File: config.mk
export PLATFORM = ihp-sg13g2
export DESIGN_NAME = clk_rst_sequencer
export DESIGN_NICKNAME = d
export VERILOG_FILES = /design/src/rtl/clk_rst_pkg.sv /design/src/rtl/sync_2ff.sv /design/src/rtl/clk_rst_sequencer.sv
export SDC_FILE = /design/constraint.sdc
export NUM_CORES = 1
export LEC_CHECK = 0
export BUFFER_PORTS_ARGS = -buffer_cell sg13g2_buf_2
export CAP_MARGIN = 20
export CORE_ASPECT_RATIO = 0.9
export CORE_UTILIZATION = 40
export DETAILED_ROUTE_END_ITERATION = 8
export GPL_ROUTABILITY_DRIVEN = 0
export PLACE_DENSITY_LB_ADDON = 0.05
export SLEW_MARGIN = 30
export SYNTH_ARGS = -nofsm -noshare
export SYNTH_HDL_FRONTEND = slang
export SYNTH_HIERARCHICAL = 1
export SYNTH_SLANG_ARGS = --single-unit
File: constraint.sdc
create_clock -name clk -period 1.68 [get_ports clk]
set_clock_uncertainty 0.05 [all_clocks]
set_input_delay 0 -clock clk [delete_from_list [all_inputs] [get_ports clk]]
set_output_delay 0 -clock clk [all_outputs]
set_load 0.03 [all_outputs]
File: src/rtl/clk_rst_pkg.sv
// Shared types and default parameters for the clock/reset sequencer.
package clk_rst_pkg;

  typedef enum logic [2:0] {
    WAIT_LOCK = 3'd0,
    DEBOUNCE  = 3'd1,
    RELEASE   = 3'd2,
    RUN       = 3'd3,
    RETRY     = 3'd4
  } state_t;

  localparam int DEF_N_STAGES        = 3;
  localparam int DEF_DEBOUNCE_CYCLES = 1024;
  localparam int DEF_STAGE_GAP       = 16;
  localparam int DEF_LOCK_TIMEOUT    = 1048576;
  localparam int DEF_RETRY_PULSE     = 8;
  localparam int DEF_CNT_W           = 8;

  // Largest of four values; used to size the shared interval timer.
  function automatic int max4(input int a, input int b, input int c, input int d);
    int m;
    m = a;
    if (b > m) m = b;
    if (c > m) m = c;
    if (d > m) m = d;
    return m;
  endfunction

endpackage

File: src/rtl/sync_2ff.sv
// Single-bit two-flop synchronizer for an asynchronous level input.
module sync_2ff (
  input  logic clk,
  input  logic rst,
  input  logic i_d,
  output logic o_q
);

  (* ASYNC_REG = "TRUE" *) logic r_meta;
  (* ASYNC_REG = "TRUE" *) logic r_sync;

  // Two back-to-back flops; both clear to 0 so lock reads as absent in reset.
  always_ff @(posedge clk or posedge rst) begin
    if (rst) begin
      r_meta <= 1'b0;
      r_sync <= 1'b0;
    end else begin
      r_meta <= i_d;
      r_sync <= r_meta;
    end
  end

  assign o_q = r_sync;

endmodule

File: src/rtl/clk_rst_sequencer.sv
// Lock-qualified staged reset release with timeout retry and status counters.
//
// state     | meaning
// ----------+-----------------------------------------------------------
// WAIT_LOCK | all stages held in reset, timing out towards a retry
// DEBOUNCE  | lock seen, counting consecutive locked cycles
// RELEASE   | stages dropping one by one, STAGE_GAP apart
// RUN       | all stages released, ready high
// RETRY     | pulsing mmcm_rst_req, lock ignored
module clk_rst_sequencer
  import clk_rst_pkg::*;
#(
  parameter int N_STAGES        = DEF_N_STAGES,
  parameter int DEBOUNCE_CYCLES = DEF_DEBOUNCE_CYCLES,
  parameter int STAGE_GAP       = DEF_STAGE_GAP,
  parameter int LOCK_TIMEOUT    = DEF_LOCK_TIMEOUT,
  parameter int RETRY_PULSE     = DEF_RETRY_PULSE,
  parameter int CNT_W           = DEF_CNT_W
) (
  input  logic                clk,
  input  logic                rst,
  input  logic                locked_in,
  output logic [N_STAGES-1:0] rst_stage,
  output logic                ready,
  output logic                mmcm_rst_req,
  output logic [CNT_W-1:0]    lock_loss_cnt,
  output logic [CNT_W-1:0]    retry_cnt
);

  // One timer serves every state; states are exclusive and each transition clears it.
  localparam int TMR_W = $clog2(max4(LOCK_TIMEOUT, DEBOUNCE_CYCLES, STAGE_GAP, RETRY_PULSE));

  localparam logic [TMR_W-1:0] TO_TC  = TMR_W'(LOCK_TIMEOUT - 1);
  localparam logic [TMR_W-1:0] DEB_TC = TMR_W'(DEBOUNCE_CYCLES - 1);
  localparam logic [TMR_W-1:0] GAP_TC = TMR_W'(STAGE_GAP - 1);
  localparam logic [TMR_W-1:0] PUL_TC = TMR_W'(RETRY_PULSE - 1);

  state_t              r_state, w_state_nx;
  logic [TMR_W-1:0]    r_tmr, w_tmr_nx;
  logic [N_STAGES-1:0] r_rst_stage, w_rst_stage_nx;
  logic                r_ready, w_ready_nx;
  logic                r_req, w_req_nx;
  logic [CNT_W-1:0]    r_loss, w_loss_nx;
  logic [CNT_W-1:0]    r_retry, w_retry_nx;
  logic                w_locked_s;
  logic                w_lock_lost;

  sync_2ff u_sync_lock (
    .clk (clk),
    .rst (rst),
    .i_d (locked_in),
    .o_q (w_locked_s)
  );

  assign w_lock_lost = !w_locked_s &&
                       ((r_state == DEBOUNCE) || (r_state == RELEASE) || (r_state == RUN));

  // Next-state and next-output decode; outputs are registered alongside the state.
  always_comb begin
    w_state_nx     = r_state;
    w_tmr_nx       = r_tmr;
    w_rst_stage_nx = r_rst_stage;
    w_ready_nx     = r_ready;
    w_req_nx       = r_req;
    w_loss_nx      = r_loss;
    w_retry_nx     = r_retry;

    if (w_lock_lost) begin
      w_state_nx     = WAIT_LOCK;
      w_tmr_nx       = '0;
      w_rst_stage_nx = '1;
      w_ready_nx     = 1'b0;
      if (r_loss != '1) w_loss_nx = r_loss + CNT_W'(1);
    end else begin
      case (r_state)
        WAIT_LOCK: begin
          // Lock takes priority over a coincident timeout.
          if (w_locked_s) begin
            w_state_nx = DEBOUNCE;
            w_tmr_nx   = '0;
          end else if (r_tmr == TO_TC) begin
            w_state_nx = RETRY;
            w_tmr_nx   = '0;
            w_req_nx   = 1'b1;
            if (r_retry != '1) w_retry_nx = r_retry + CNT_W'(1);
          end else begin
            w_tmr_nx = r_tmr + TMR_W'(1);
          end
        end
        DEBOUNCE: begin
          if (r_tmr == DEB_TC) begin
            w_state_nx     = RELEASE;
            w_tmr_nx       = '0;
            w_rst_stage_nx = r_rst_stage << 1;
          end else begin
            w_tmr_nx = r_tmr + TMR_W'(1);
          end
        end
        RELEASE: begin
          // Shifting in zeros from bit 0 keeps the release order strictly ascending.
          if (r_tmr == GAP_TC) begin
            w_tmr_nx = '0;
            if (r_rst_stage == '0) begin
              w_state_nx = RUN;
              w_ready_nx = 1'b1;
            end else begin
              w_rst_stage_nx = r_rst_stage << 1;
            end
          end else begin
            w_tmr_nx = r_tmr + TMR_W'(1);
          end
        end
        RUN: begin
          w_tmr_nx = '0;
        end
        RETRY: begin
          if (r_tmr == PUL_TC) begin
            w_state_nx = WAIT_LOCK;
            w_tmr_nx   = '0;
            w_req_nx   = 1'b0;
          end else begin
            w_tmr_nx = r_tmr + TMR_W'(1);
          end
        end
        default: begin
          w_state_nx     = WAIT_LOCK;
          w_tmr_nx       = '0;
          w_rst_stage_nx = '1;
          w_ready_nx     = 1'b0;
          w_req_nx       = 1'b0;
        end
      endcase
    end
  end

  // State, timer, outputs and status counters; rst returns everything to idle.
  always_ff @(posedge clk or posedge rst) begin
    if (rst) begin
      r_state     <= WAIT_LOCK;
      r_tmr       <= '0;
      r_rst_stage <= '1;
      r_ready     <= 1'b0;
      r_req       <= 1'b0;
      r_loss      <= '0;
      r_retry     <= '0;
    end else begin
      r_state     <= w_state_nx;
      r_tmr       <= w_tmr_nx;
      r_rst_stage <= w_rst_stage_nx;
      r_ready     <= w_ready_nx;
      r_req       <= w_req_nx;
      r_loss      <= w_loss_nx;
      r_retry     <= w_retry_nx;
    end
  end

  assign rst_stage     = r_rst_stage;
  assign ready         = r_ready;
  assign mmcm_rst_req  = r_req;
  assign lock_loss_cnt = r_loss;
  assign retry_cnt     = r_retry;

endmodule

==> flow_summary.yaml, run 1 <==
status:
  status: "finished, final reports clean"
detailed_routing:
  drc: 0
  drt-pass1-iter-count: 4
  drt-initial-drc-count: 105
  ant_nets: 0
  via_per_inst: 6.39
  routedWlPerCell_um: 23.6
  vias: 1834
  wl_um: 6760
setup_path:
  end_kind: "register"
  critical_path_required_ps: 1740
  start_kind: "register"
  worst-path-buf-inv: 0
  cp_data_arrival_time_ps: 1510
  timing.critical_path.slowest_stage_cell: "nor4_1"
  cp_cell_sequence: "or4_1 > nor4_1 > nand4_1 > o21ai_1 > a21o_1"
  crit_family: "simple AND/OR/NAND/NOR gates"
  critPathKind: "register to register"
  path_max_fanout: 6
  critPathMaxStageDelay_ps: 250
yosys:
  synth_cell_types: 27
  ys_seq_area_share_pct: 53.4
  synth_ff_type: "dfrbpq_1"
  ys.warnings.count: 4
  yosys.area.top_type_share_pct: 53.4
  synth-seq-cells: 46
  synth_nets: 243
  postSynthAreaPerCell_um2: 17.6
  synth_top_area_cell: "dfrbpq_1"
  synth_top_cells_by_area: "dfrbpq_1 (53%), xor2_1 (6.5%), nor2_1 (4.6%)"
  netlist_instances: 240
  synth_area_mm2: 0.00422
sta:
  finalSetupTns_ps: 0
  rsz0062_at_grt: "false"
  tightest_slew_ps: 370
  relSlewSlack_pct: 85.2
  setup_violations: 0
  slew_viol_final: 0
  max_freq_ghz: 0.690
  hold_viol_final: 0
  drv_fanout: 0
  layout_min_cycle_time_ps: 1450
  fin_crit_sh_pct: 86.3
  postLayoutSetupSlackWorst_ps: 230
pwr:
  p_leak_nw: 363
  power_density_mw_per_mm2: 492
  vdd_drop_max_mv: 5.08
die:
  io_pins: 24
  tap_cells: 0
  fp.coreArea_mm2: 0.0102
  start_util_pct: 41.5
  die_width_um: 143
  die_area_mm2: 0.0190
  dieHeight_um: 132
  rows: 25
cells_and_area:
  most-common-layout-cells: "dfrbpq_1 (46), nor2_1 (27), buf_2 (25), nand2_1 (19), xor2_1 (19)"
  diodes: 0
  area_growth_syn_to_layout_pct: 10.2
  finalInstanceArea_mm2: 0.00464
  final_common_cell: "dfrbpq_1"
  drive_above_1_share_pct: 13.2
  finalNetCount: 290
  fill_cells: 607
cts:
  cts_resized: 0
  cts.path.max_buffers: 2
  cts.sinks: 46
  postCtsSetupRepairBufs: 0
  root_buffer: "buf_4"
  clk_pin_slew_ps: 50
  ctsHoldBuffers: 2
  cts_max_level: 3
  clk_latency_ps: 230
  cts_buffers: 9
  cts_tree: "done"
global_routing:
  overflow: 0
  grt_pass1_vias: 1895
  grt_usage_pct: 5.04
  grt_antenna_before_repair: 0
  grt_pass1_wl_um: 10800
  grt_max_degree: 9
placement:
  pre_cts_slack_ps: 270
  dp_hpwl_um: 5080
  postPlaceCellArea_mm2: 0.00447
  io_buffers: 23
min_path:
  hold_path.class: "register to register"
flow_run:
  drv_cap: 0
==> report_power, final <==
group          internal [mW]  switching (mW)
sequential              1.58          0.0572
combinational         0.0815           0.128
clock                  0.201           0.238
==> synthesized netlist by cell type, drive strengths merged (4+ instances only) <==
cell / instances
xnor2: 11
nand4: 13
a21o: 6
nor4: 6
nand2: 19
nand2b: 4
buf: 6
a21oi: 12
or4: 5
xor2: 19
inv: 12
dfrbpq: 46
nand3: 18
nor3: 10
o21ai: 9
nor2: 27
and4: 5
==> metal layers <==
layer   track usage [%]  vias up  routed length, um
Metal1                -      968                  -
Metal4                0        0                 79
Metal5                0        -                  0
Metal2             11.2      847               3370
Metal3             9.14       19               3310
==> final cells by class <==
type                            count  area (um^2)  area share [%]
Clock inverter                      2         10.9           0.234
Inverter                           12         67.1            1.45
Timing Repair Buffer               42          368            7.93
Multi-Input combinational cell    176         1810            39.1
Sequential cell                    46         2250            48.5
Clock buffer                        9          131            2.81
==> worst register-to-register path, delay by kind of cell (launching register included) <==
family	cells	stage delay (ps)
AOI/OAI and AO/OA	2	340
DFF	1	220
and+or+nand+nor	3	720
==> worst paths after layout <==
path,from,endpoint,slack (ps),depth (start not counted)
max reg2reg,r_tmr[10],rst_stage[1],230,5
min in group asynchronous,rst,u_sync_lock/o_q,300,3
max,r_tmr[10],rst_stage[1],230,5
max in group asynchronous,rst,lock_loss_cnt[4],680,5
min,u_sync_lock/r_meta,u_sync_lock/o_q,150,0
min reg2reg,u_sync_lock/r_meta,u_sync_lock/o_q,150,0
==> kinds of logic (layout without fill, tap and decap cells) <==
family          count (synthesis)  count (layout)  share of synthesized area (%)
flops                          46              46                           53.4
compound gates                 30              30                           7.10
simple gates                  116             116                           25.6
buf+inv                        18              65                           3.53
xor+xnor                       30              30                           10.3
==> state kept, by name (all words and copies together), names as in the netlist <==
signal / cells
mmcm_rst_req: 1
lock_loss_cnt: 8
rst_stage: 3
u_sync_lock/o_q: 1
r_tmr: 20
ready: 1
u_sync_lock/r_meta: 1
r_state: 3
retry_cnt: 8
==> metrics by stage <==
stage | util, % | hold WS (ps) | cells | power [mW]
final | 45.7 | 149 | 287 | 2.29
after CTS | 45.7 | 154 | 287 | 2.31
after global routing | 45.7 | 160 | 287 | 2.37
after global placement | 44.0 | 42.8 | 274 | 1.87
after floorplan | - | -17.8 | 240 | 1.78
after detailed placement | 44.0 | 41.0 | 274 | 1.87
(Power assumes the default switching activity.)
==> run 2, diff against run 1 <==
- CELL_PAD_IN_SITES_DETAIL_PLACEMENT: not set -> 1
- CELL_PAD_IN_SITES_GLOBAL_PLACEMENT: not set -> 1
==> flow_summary.yaml, run 2 (synthesis results as in run 1) <==
setup_path:
  timing.critical_path.slowest_stage_cell: "nor2_1"
  reg2reg_from: "r_state[1]"
  r2r_setup_slack_ps: 220
  crit_family: "simple AND/OR/NAND/NOR gates"
  cp_data_arrival_time_ps: 1520
  critPathKind: "register to register"
  end_kind: "register"
  path_max_fanout: 8
  reg2regPathDepth: 6
  crit_start: "r_state[1]"
  crit_path_end: "retry_cnt[6]"
  worst_r2r_endpoint: "retry_cnt[6]"
  cp_cell_sequence: "nor2_1 > and3_1 > nand4_1 > buf_1 > nor3_1 > xor2_1"
  critPathMaxStageDelay_ps: 290
  cp.depth: 6
  worst-path-buf-inv: 1
  critical_path_required_ps: 1740
  start_kind: "register"
placement:
  dp_hpwl_um: 5600
  postPlaceCellArea_mm2: 0.00451
  io_buffers: 23
  dpl.cell_count: 280
cts:
  cts_tree: "done"
  cts.path.max_buffers: 2
  cts_buffers: 9
  root_buffer: "buf_4"
  clk_pin_slew_ps: 40
  cts_max_level: 3
  cts.sinks: 46
  clk_latency_ps: 230
detailed_routing:
  routedWlPerCell_um: 25.1
  via_per_inst: 6.16
  ant_nets: 0
  drt-initial-drc-count: 86
  wl_um: 7370
  vias: 1804
  drc: 0
  drt-pass1-iter-count: 4
cells_and_area:
  largest-register: "r_tmr"
  area_growth_syn_to_layout_pct: 11.4
  finalNetCount: 296
  drive_above_1_share_pct: 12.6
  most-common-layout-cells: "dfrbpq_1 (46), nor2_1 (27), buf_2 (23), buf_1 (23)"
  final_common_cell: "dfrbpq_1"
  finalInstanceArea_mm2: 0.00470
  diodes: 0
  finalNonFillerCells: 293
  fill_cells: 695
  largest_register_ffs: 20
sta:
  layout_min_cycle_time_ps: 1460
  hold_viol_final: 0
  drv_fanout: 0
  setup_violations: 0
  tightest_slew_ps: 378
  max_freq_ghz: 0.686
  rsz0062_at_grt: "false"
  fin_crit_sh_pct: 86.8
  relSlewSlack_pct: 84.9
  slew_viol_final: 0
  finalSetupTns_ps: 0
status:
  status: "finished, final reports clean"
die:
  rows: 25
  tap_cells: 0
  start_util_pct: 41.5
  io_pins: 24
  dieHeight_um: 132
  fp.coreArea_mm2: 0.0102
  die_width_um: 143
  die_area_mm2: 0.0190
flow_run:
  drv_cap: 0
pwr:
  vdd_drop_max_mv: 5.61
  total_power_mw: 2.28
  power_density_mw_per_mm2: 486
  p_leak_nw: 337
global_routing:
  grt_pass1_wl_um: 12200
  grt_max_degree: 9
  grt_pass1_vias: 1974
  grt_usage_pct: 5.69
  overflow: 0
  grt_antenna_before_repair: 0
min_path:
  hold_path.class: "register to register"
==> run 2: cell types whose count changed in the layout (fill, tap and decap cells not counted), sizes merged <==
cell	delta
buf	+6
==> run 2: layout make-up <==
type	count	area, um^2	area share [%]
Multi-Input combinational cell	176	1830	38.9
Clock buffer	9	131	2.78
Timing Repair Buffer	48	408	8.69
Inverter	12	67.1	1.43
Clock inverter	2	10.9	0.232
Sequential cell	46	2250	48.0
==> run 2: per-layer routing <==
layer	vias up	GRT usage, %	wire length [um]
Metal2	808	14.5	4110
Metal5	-	0	9
Metal3	13	8.82	3200
Metal1	981	-	-
Metal4	2	0.0238	42
==> run 2: per-stage QoR <==
step / hold WS (ps) / util, % / setup slack (ps)
5_1_grt: 160 / 46.2 / 59.9
6_report: 149 / 46.2 / 223
4_1_cts: 152 / 46.1 / 131
2_1_floorplan: -17.8 / - / 317
3_3_place_gp: 42.8 / 44.4 / 206
3_5_place_dp: 43.0 / 44.4 / 157
==> run 2: what timing repair did <==
action,4_1_cts,5_1_grt
setup buffers,0,0
endpoints found under the setup margin,0,1
resized for setup,0,1
endpoints found under the hold margin,3,0
hold buffers,2,0
==> run 2: worst register-to-register path, stage by stage, from the launching register on <==
cell      delay [ps]
dfrbpq_1         250
nor2_1           290
and3_1           210
nand4_1          120
buf_1            150
nor3_1           140
xor2_1           130
==> run 2: worst min path at each step <==
stage,start,end,slack [ps],depth (start not counted)
finish,u_sync_lock/r_meta,u_sync_lock/o_q,150,0
CTS,u_sync_lock/r_meta,u_sync_lock/o_q,150,0
detailed placement,locked_in,u_sync_lock/r_meta,40,1
global placement,locked_in,u_sync_lock/r_meta,40,1
global route,u_sync_lock/r_meta,u_sync_lock/o_q,160,0
floorplan,locked_in,u_sync_lock/r_meta,-20,0
==> run 2: power by group <==
part	total (mW)	internal, mW	switching, mW
combinational	0.211	0.0813	0.130
sequential	1.64	1.58	0.0563
clock	0.436	0.200	0.235
total	2.28	1.86	0.421
==> run 3, diff against run 2 <==
- clock period: 1.68 -> 1.3 ns (I/O delays scaled with it)
==> flow_summary.yaml, run 3 (synthesis results as in run 1) <==
die:
  start_util_pct: 41.5
  rows: 25
  io_pins: 24
  dieHeight_um: 132
  tap_cells: 0
  die_width_um: 143
  fp.coreArea_mm2: 0.0102
  die_area_mm2: 0.0190
cts:
  clk_pin_slew_ps: 50
  cts.sinks: 46
  cts_tree: "done"
  cts.path.max_buffers: 2
  clk_latency_ps: 240
  cts_max_level: 3
  root_buffer: "buf_4"
  cts_buffers: 9
placement:
  dp_hpwl_um: 5960
  io_buffers: 23
  dpl.cell_count: 309
  pre_cts_slack_ps: -41.8
  postPlaceCellArea_mm2: 0.00474
cells_and_area:
  final_common_cell: "buf_1"
  largest-register: "r_tmr"
  finalInstanceArea_mm2: 0.00520
  drive_above_1_share_pct: 21.3
  finalNonFillerCells: 342
  diodes: 0
  most-common-layout-cells: "buf_1 (58), buf_2 (34), dfrbpq_1 (34), nor2_1 (25)"
  finalNetCount: 340
  post-route-util_pct: 51.2
  area_growth_syn_to_layout_pct: 23.3
  largest_register_ffs: 20
sta:
  drv_fanout: 0
  fin_crit_sh_pct: 103
  tightest_slew_ps: 249
  max_freq_ghz: 0.747
  hold_viol_final: 0
  layout_min_cycle_time_ps: 1340
  slew_viol_final: 0
  postLayoutSetupSlackWorst_ps: -38.1
  setup_violations: 5
  relSlewSlack_pct: 90.1
  rsz0062_at_grt: "true"
setup_path:
  reg2reg_from: "r_tmr[14]"
  timing.critical_path.slowest_stage_cell: "or4_1"
  worst-path-buf-inv: 2
  path_max_fanout: 4
  crit_family: "simple AND/OR/NAND/NOR gates"
  crit_start: "r_tmr[14]"
  crit_top_cell: "or4_1"
  r2r_setup_slack_ps: -40
  start_kind: "register"
  reg2regPathDepth: 7
  critPathMaxStageDelay_ps: 240
  critical_path_required_ps: 1370
  worst_r2r_endpoint: "mmcm_rst_req"
  critPathKind: "register to register"
  cp_data_arrival_time_ps: 1410
  cp_cell_sequence: "or4_1 > buf_1 > or4_1 > buf_1 > or4_1 > nand3_1 > a22oi_1"
  end_kind: "register"
detailed_routing:
  wl_metal2_um: 4340
  ant_nets: 0
  drt-pass1-iter-count: 4
  dr_wl_metal3_um: 3620
  wl_um: 8010
  wl_metal4_um: 51
  drt-initial-drc-count: 95
  vias: 1991
  via_per_inst: 5.82
  routedWlPerCell_um: 23.4
  drc: 0
global_routing:
  grt_max_degree: 9
  grt_pass1_wl_um: 13400
  overflow: 0
  grt_antenna_before_repair: 0
  grt_pass1_vias: 2175
  grt_usage_pct: 6.27
status:
  status: "finished, violations left"
  violations: "negative setup slack"
pwr:
  vdd_drop_max_mv: 6.47
  power_density_mw_per_mm2: 588
  total_power_mw: 3.06
  p_leak_nw: 303
min_path:
  holdPathStages: 0
  hold_path.class: "register to register"
  worstHoldStart: "u_sync_lock/r_meta"
  worstHoldEndpoint: "u_sync_lock/o_q"
flow_run:
  drv_cap: 0
==> run 3: cell types whose count changed in the layout (fill, tap and decap cells not counted), sizes merged <==
cell,change
buf,+49
==> run 3: worst max path at each step <==
stage | cells past startpoint | end
after floorplan | 6 | r_tmr[12]
after global placement | 7 | retry_cnt[0]
after detailed placement | 6 | rst_stage[2]
after CTS | 6 | rst_stage[2]
after global routing | 7 | rst_stage[2]
final | 7 | mmcm_rst_req
==> run 3: final cells by class <==
type | instances | area, um^2
Sequential cell | 46 | 2280
Clock buffer | 14 | 167
Inverter | 12 | 67.1
Fill cell | 696 | 4960
Multi-Input combinational cell | 176 | 1900
Timing Repair Buffer | 92 | 778
Clock inverter | 2 | 10.9
==> run 3: what timing repair did <==
| item | CTS | global route |
|---|---|---|
| endpoints found under the setup margin | 12 | 27 |
| hold buffers | 2 | 0 |
| cloned | 0 | 0 |
| setup buffers | 5 | 12 |
| pin swaps | 9 | 23 |
| endpoints found under the hold margin | 3 | 0 |
| resized for setup | 14 | 16 |
==> run 3: routing by layer <==
layer / track usage (%) / vias to the layer above / share of wire, %
Metal1: - / 1085 / -
Metal2: 15.2 / 900 / 54
Metal3: 10.3 / 6 / 45
Metal4: 0 / 0 / 0.64
Metal5: 0 / - / 0
==> run 3: power by group <==
| group | switching (mW) | internal [mW] | total, mW |
|---|---|---|---|
| clock network | 0.339 | 0.302 | 0.642 |
| registers | 0.0684 | 2.05 | 2.11 |
| logic | 0.185 | 0.119 | 0.304 |
==> run 3: through the flow <==
stage	setup TNS, ps	hold slack, ps
final	-136	153
after global routing	-1360	152
after CTS	-12.6	150
after detailed placement	-103	41.3
after global placement	-33.9	40.6
after floorplan	0	-17.8
